--- config.mk ---
export PLATFORM = ihp-sg13g2
export DESIGN_NAME = cone_response_misr
export DESIGN_NICKNAME = d
export VERILOG_FILES = /design/src/rtl/cone_response_misr.sv
export SDC_FILE = /design/constraint.sdc
export NUM_CORES = 1
export LEC_CHECK = 0
export CORE_ASPECT_RATIO = 1.5
export CORE_MARGIN = 24
export CORE_UTILIZATION = 40
export CTS_BUF_LIST = sg13g2_buf_8
export DETAILED_ROUTE_END_ITERATION = 7
export DONT_BUFFER_PORTS = 1
export HOLD_SLACK_MARGIN = 0.08
export SLEW_MARGIN = 10
export SYNTH_ARGS = -nofsm -noshare
export SYNTH_HDL_FRONTEND = slang
export SYNTH_SLANG_ARGS = --single-unit
--- constraint.sdc ---
create_clock -name clk -period 2.2 [get_ports clk]
set_clock_uncertainty 0.2 [all_clocks]
set_input_delay 0.44 -clock clk [delete_from_list [all_inputs] [get_ports clk]]
set_output_delay 0.44 -clock clk [all_outputs]
set_load 0.02 [all_outputs]
--- src/rtl/cone_response_misr.sv ---
// Response-compaction stage: folds cone output vectors into a Galois MISR and
// compares the final signature against a golden value after num_vec beats.
module cone_response_misr #(
  parameter int unsigned          OUT_W  = 8,
  parameter int unsigned          MISR_W = 16,
  parameter int unsigned          CNT_W  = 16,
  parameter logic [MISR_W-1:0]    POLY   = 16'hB400,
  parameter logic [MISR_W-1:0]    SEED   = 16'hFFFF
) (
  input  logic              clk,
  input  logic              rst,
  input  logic              start,
  input  logic [CNT_W-1:0]  num_vec,
  input  logic [MISR_W-1:0] golden,
  input  logic              resp_valid,
  input  logic [OUT_W-1:0]  resp_data,
  output logic              resp_ready,
  output logic              busy,
  output logic              done,
  output logic              pass,
  output logic [MISR_W-1:0] signature,
  output logic [CNT_W-1:0]  vec_count
);

  typedef enum logic [1:0] {
    IDLE = 2'd0,
    RUN  = 2'd1,
    DONE = 2'd2
  } state_t;

  state_t state, state_n;

  logic [CNT_W-1:0]  num_q;
  logic [MISR_W-1:0] golden_q;
  logic [MISR_W-1:0] data_ext;
  logic [MISR_W-1:0] sig_n;
  logic [CNT_W-1:0]  count_inc;
  logic              accept;
  logic              last_beat;
  logic              start_take;
  logic              zero_run;

  assign data_ext   = MISR_W'(resp_data);
  assign sig_n      = (signature >> 1) ^ (signature[0] ? POLY : '0) ^ data_ext;
  assign count_inc  = vec_count + 1'b1;
  assign accept     = (state == RUN) && resp_valid;
  assign last_beat  = accept && (count_inc == num_q);
  // start is only honoured outside RUN; a zero-length run completes immediately
  assign start_take = start && (state != RUN);
  assign zero_run   = (num_vec == '0);

  always_comb begin
    state_n = state;
    unique case (state)
      IDLE, DONE: begin
        if (start) state_n = zero_run ? DONE : RUN;
      end
      RUN: begin
        if (last_beat) state_n = DONE;
      end
      default: state_n = IDLE;
    endcase
  end

  always_ff @(posedge clk) begin
    if (rst) begin
      state     <= IDLE;
      signature <= SEED;
      vec_count <= '0;
      pass      <= 1'b0;
      num_q     <= '0;
      golden_q  <= '0;
    end else begin
      state <= state_n;
      if (start_take) begin
        signature <= SEED;
        vec_count <= '0;
        num_q     <= num_vec;
        golden_q  <= golden;
        pass      <= zero_run && (golden == SEED);
      end else if (accept) begin
        signature <= sig_n;
        vec_count <= count_inc;
        if (last_beat) pass <= (sig_n == golden_q);
      end
    end
  end

  always_comb begin
    resp_ready = (state == RUN);
    busy       = (state == RUN);
    done       = (state == DONE);
  end

endmodule

==> impl_metrics.toml, run 1 <==
[status]
outcome = "complete, but fails checks"
violations = "max-fanout violations"

[clock_network]
numCtsBuffers = 17
clk_path_buf_depth = 2
post-cts-setup-buffer-count = 0
cts_root_buf = "buf_8"
clock-sinks = 67
clk_latency_ns = 0.23
cts_tree = "done"
clk_pin_slew_ns = 0.03
cts_resized = 0
cts_max_level = 4

[detailed_routing]
drtAntennaViolNets = 0
wl_um = 15000
drt-metal2-wl_um = 8360
first_pass_iters = 4
drc = 0
vias_per_cell = 5.65
num_vias = 3053
drt_iter0_markers = 178
wl_metal4_um = 343
route.metal3.wl_um = 6300
wire_per_inst_um = 27.8

[hold_path]
hp-class = "input port to register"

[timing]
worst_pin_slew_ns = 0.350
final_hold_viol_count = 0
drv_fanout = 1
maxSlewHeadroom = 0.861
setup_viol_count_final = 0
finalWorstSetupSlack_ns = 0.262
rsz0062_at_grt = "false"
final.min_clock_period_ns = 1.94
finalMaxSlewViolations = 0
fin_crit_sh = 0.881
setup_tns_ns = 0
timing.fmax_mhz = 516

[yosys]
ys_ff_latch = 67
synth-xor-area-share = 0.114
ys_seq_area_frac = 0.470
ys_types = 35
synthMuxAreaShare = 0.0104
syn_area_per_cell_um2 = 15.6
synth_comb_area_leader = "simple AND/OR/NAND/NOR gates"
yosysWarningCount = 1
synth-compound-area-share = 0.0696
yosys.area_share.simple = 0.278
syn-cell-area_mm2 = 0.00698
synthCells = 449

[grt]
grtUsageTotal = 0.0641
grt_pass1_vias = 3127
antenna_found_initial = 0
grt_pass1_wl_um = 22600
grt_max_degree = 26
grt_overflow_total = 0

[setup_path]
cp.required_ns = 2.11
crit_fanout = 7
crit_path_cell_trace = "nand4_1, o21ai_1, nand4_1, nor4_2, and4_1, a21oi_2, mux2_1"
worst_setup_path_end_kind = "register"
cp-start-kind = "register"
crit_path_max_incr_delay_ns = 0.38
cpMostUsedCell = "nand4_1"
worstPathArrival_ns = 1.85
worstSetupPathType = "register to register"
cpMaxStageDelayCell = "nand4_1"

[finish]
fillers = 1040
seqCellArea_mm2 = 0.00328
antenna_cells = 0
num-nets-final = 573
drive_gt1_frac = 0.0444
syn_to_final_growth_pct = 12.4
design_area_mm2 = 0.00785
multi_input_area_mm2 = 0.00330

[placed_design]
place_area_mm2 = 0.00732
pre_cts_ws_ns = 0.279
dp_hpwl_um = 11900
globalplace.congestion = 0.535
io_buffers = 0

[die]
start_util = 0.409
fp.coreArea_mm2 = 0.0171
die_area_mm2 = 0.0327
die_w_um = 156
num_rows = 42
nWellTaps = 0
io-pin-count = 80
die_h_um = 210

[power]
power.leakage_nw = 603
power_density_mw_per_mm2 = 361
vdd_drop_max_mv = 3.42

[job]
drv_cap = 0
==> area by class of cell <==
cell class                 instances  share of cell area
clock buffer                      17              0.0511
clock inverter                    13             0.00902
inverter                          10             0.00717
multi-input combinational        335               0.420
sequential                        67               0.418
tie                               67              0.0620
timing repair buffer              31              0.0321
==> through the flow <==
step / instances / hold slack [ns] / util / power, mW
2_1_floorplan: 515 / 0.0855 / - / 1.86
3_3_place_gp: 506 / 0.0908 / 0.429 / 1.89
3_5_place_dp: 506 / 0.0979 / 0.429 / 1.90
4_1_cts: 539 / 0.0820 / 0.459 / 2.85
5_1_grt: 540 / 0.0804 / 0.460 / 2.93
6_report: 540 / 0.0690 / 0.460 / 2.83
==> state kept, by name, indices dropped and copies added, names as in the netlist <==
name       count
golden_q      16
num_q         16
signature     16
vec_count     16
state          2
pass           1
==> synthesized netlist by cell type <==
cell type	instances	area, µm²
nand2_1	107	777
dfrbpq_1	67	3280
a21oi_1	38	345
xor2_1	33	479
nand3_1	28	254
buf_1	27	196
nor2_1	26	189
xnor2_1	22	319
nand4_1	15	163
nor4_1	11	120
inv_1	9	49.0
or2_1	7	63.5
nor3_1	5	45.4
o21ai_1	5	45.4
mux2_1	4	72.6
nand2b_1	4	36.3
nor2b_1	4	36.3
or3_1	4	50.8
a221oi_1	3	43.5
and3_1	3	38.1
buf_2	3	27.2
buf_4	3	43.5
buf_8	3	70.8
nand3b_1	3	38.1
a21oi_2	2	29.0
and2_1	2	18.1
nor4_2	2	43.5
or4_1	2	29.0
a21o_1	1	12.7
a22oi_1	1	10.8
and4_1	1	14.5
and4_2	1	16.3
inv_2	1	7.26
nor2_2	1	10.9
tiehi	1	7.26
==> cell families (layout without fill, tap and decap cells) <==
group | after synthesis | count (layout)
and+or+nand+nor | 226 | 226
xor gates and xnor gates | 55 | 55
muxes | 4 | 4
AOI/OAI and AO/OA | 50 | 50
DFF | 67 | 67
other | 1 | 67
buffers and inverters | 46 | 71
==> worst paths after layout <==
check | from | end | slack [ns] | cells past startpoint
hold / removal | rst | num_q[12] | 0.07 | 1
hold reg to reg | num_q[13] | num_q[13] | 0.10 | 2
setup reg to reg | vec_count[2] | pass | 0.26 | 7
setup / recovery | vec_count[2] | pass | 0.26 | 7
==> where the power goes <==
group / switching, mW / internal, mW / total [mW]
clock network: 0.363 / 0.579 / 0.943
registers: 0.0333 / 1.67 / 1.70
logic: 0.116 / 0.0702 / 0.187
==> layout by cell type, fill, tap and decap left out, types with 2 or more instances in the layout <==
| cell | count |
|---|---|
| xor2_1 | 33 |
| dfrbpq_1 | 67 |
| nand3b_1 | 3 |
| dlygate4sd3_1 | 3 |
| a21oi_1 | 38 |
| a21oi_2 | 2 |
| tiehi | 67 |
| nor2b_1 | 4 |
| mux2_1 | 4 |
| and3_1 | 3 |
| nor4_2 | 2 |
| buf_8 | 17 |
| nor2_1 | 26 |
| or3_1 | 4 |
| buf_1 | 28 |
| a221oi_1 | 3 |
| inv_1 | 22 |
| nand2b_1 | 4 |
| nor3_1 | 5 |
| or4_1 | 2 |
| nand3_1 | 28 |
| nand4_1 | 15 |
| and2_1 | 2 |
| nand2_1 | 107 |
| o21ai_1 | 5 |
| or2_1 | 7 |
| nor4_1 | 11 |
| xnor2_1 | 22 |
==> critical path, delay by kind of cell (launching register included) <==
family	cells	cell delay, ns
DFF	1	0.32
and+or+nand+nor	4	0.94
muxes	1	0.13
AOI/OAI and AO/OA	2	0.24
==> metal layers <==
metal,GRT usage,share of wire,up-vias
Metal2,0.167,0.56,1348
Metal4,0.00219,0.023,0
Metal5,0,0,-
Metal3,0.0944,0.42,48
Metal1,-,-,1657
==> what timing repair did <==
item                                    in CTS  in global routing
hold buffers                                 3                  0
endpoints found under the hold margin       10                  0
endpoints found under the setup margin       0                  0
(Power assumes the default switching activity.)
==> run 2, diff against run 1 <==
--- a/config.mk
+++ b/config.mk
@@ -12,6 +12,7 @@
 export DETAILED_ROUTE_END_ITERATION = 7
 export DONT_BUFFER_PORTS = 1
 export HOLD_SLACK_MARGIN = 0.08
+export REMOVE_ABC_BUFFERS = 1
 export SLEW_MARGIN = 10
 export SYNTH_ARGS = -nofsm -noshare
 export SYNTH_HDL_FRONTEND = slang
==> run 2 against run 1 <==
Against the previous run: count of clock-buffer cells in the layout unchanged; the run still ends with max-fanout violations unresolved; critical endpoint unchanged; critical path depth did not move; maximum frequency about the same; via count up 1.8%.
==> impl_metrics.toml, run 2 (synthesis results as in run 1) <==
[finish]
multi_input_area_mm2 = 0.00330
fillers = 1032
final_cell_mix = "107 x nand2_1, 67 x dfrbpq_1, 67 x tiehi"
drive_gt1_frac = 0.0441
num-nets-final = 577
stdcell_count = 544
syn_to_final_growth_pct = 13.3
antenna_cells = 0
final_common_cell = "nand2_1"
seqCellArea_mm2 = 0.00328

[placed_design]
placed_cells = 505
globalplace.congestion = 0.540
io_buffers = 0
dp_hpwl_um = 11600

[detailed_routing]
drt-metal2-wl_um = 8310
route.metal3.wl_um = 6060
drtAntennaViolNets = 0
first_pass_iters = 4
wl_metal4_um = 362
drc = 0
wire_per_inst_um = 27.1
vias_per_cell = 5.71
wl_um = 14700
drt_iter0_markers = 101
num_vias = 3107

[timing]
worst_pin_slew_ns = 0.295
setup_viol_count_final = 0
final.min_clock_period_ns = 1.94
drv_fanout = 1
final_hold_viol_count = 0
setup_tns_ns = 0
timing.fmax_mhz = 516
fin_crit_sh = 0.881
maxSlewHeadroom = 0.882
rsz0062_at_grt = "false"
finalMaxSlewViolations = 0

[hold_path]
min_from = "golden_q[3]"
hp-class = "register to register"
min_delay_path_depth = 2
hold_end = "golden_q[3]"

[power]
power.leakage_nw = 600
vdd_drop_max_mv = 3.71
power_density_mw_per_mm2 = 358

[grt]
antenna_found_initial = 0
grt_overflow_total = 0
grt_pass1_vias = 3020
grtUsageTotal = 0.0622
grt_pass1_wl_um = 22000
grt_max_degree = 17

[status]
outcome = "complete, but fails checks"
violations = "max-fanout violations"

[die]
die_h_um = 210
fp.coreArea_mm2 = 0.0171
die_w_um = 156
die_area_mm2 = 0.0327
nWellTaps = 0
io-pin-count = 80
num_rows = 42
start_util = 0.409

[clock_network]
clk_latency_ns = 0.23
clk_pin_slew_ns = 0.03
numCtsBuffers = 17
cts_tree = "done"
clock-sinks = 67
cts_max_level = 4
clk_path_buf_depth = 2
cts_root_buf = "buf_8"

[setup_path]
cp_num_cells = 7
cp_top_family = "simple AND/OR/NAND/NOR gates"
cp-start-kind = "register"
cpMostUsedCell = "nand4_1"
crit_path_cell_trace = "and4_2, nand3_1, or2_1, nand4_1, nand4_1, a21oi_2, mux2_1"
r2r_end = "pass"
reg2reg_from = "vec_count[3]"
cp.required_ns = 2.11
worstSetupPathType = "register to register"
cpMaxStageDelayCell = "dfrbpq_1"
crit_path_max_incr_delay_ns = 0.31
r2r_cells = 7
rrSetupSlack_ns = 0.26
worst_setup_path_end_kind = "register"
crit_fanout = 6
cp_num_buf_inv = 0
worstPathArrival_ns = 1.85

[job]
drv_cap = 0
-- run 2: stage by stage --
step	hold slack, ns	power [mW]	instance area [µm²]	utilization	setup slack [ns]
2_1_floorplan	0.0790	1.84	7130	-	0.322
3_3_place_gp	0.0923	1.89	7310	0.428	0.355
3_5_place_dp	0.0954	1.90	7310	0.428	0.298
4_1_cts	0.0999	2.85	7900	0.463	0.279
5_1_grt	0.0977	2.93	7910	0.464	0.125
6_report	0.105	2.83	7910	0.464	0.262
-- run 2: how the worst max path moves through the flow --
stage                       from        to  slack (ns)
finish              vec_count[3]      pass        0.26
detailed placement  vec_count[3]      pass        0.30
global route        vec_count[3]  state[0]        0.13
CTS                 vec_count[3]      pass        0.28
floorplan           vec_count[1]      pass        0.32
global placement    vec_count[3]      pass        0.35
-- run 2: worst register-to-register path, stage by stage, from the launching register on --
cell      delay [ns]
dfrbpq_1        0.31
and4_2          0.27
nand3_1         0.26
or2_1           0.22
nand4_1         0.07
nand4_1         0.24
a21oi_2         0.10
mux2_1          0.16
-- run 2: repair_timing --
item / 4_1_cts / 5_1_grt
gates resized for setup: 0 / 0
setup buffers: 0 / 0
hold endpoints to repair: 15 / 0
hold buffers: 7 / 0
-- run 2: area by class of cell --
type,count,share of cell area
timing repair buffer,35,0.0401
clock inverter,13,0.00894
multi-input combinational,335,0.417
sequential,67,0.415
inverter,10,0.00711
clock buffer,17,0.0507
tie,67,0.0614
-- run 2: per-layer routing --
| metal | track usage | vias to the layer above | share of wire |
|---|---|---|---|
| Metal1 | - | 1666 | - |
| Metal2 | 0.166 | 1381 | 0.56 |
| Metal3 | 0.0902 | 58 | 0.41 |
| Metal4 | 0 | 2 | 0.025 |
| Metal5 | 0 | - | 0.00041 |
-- run 2: where the power goes --
part	switching (mW)	internal, mW
Sequential	0.0347	1.67
Clock	0.354	0.579
Combinational	0.117	0.0748
Total	0.506	2.32
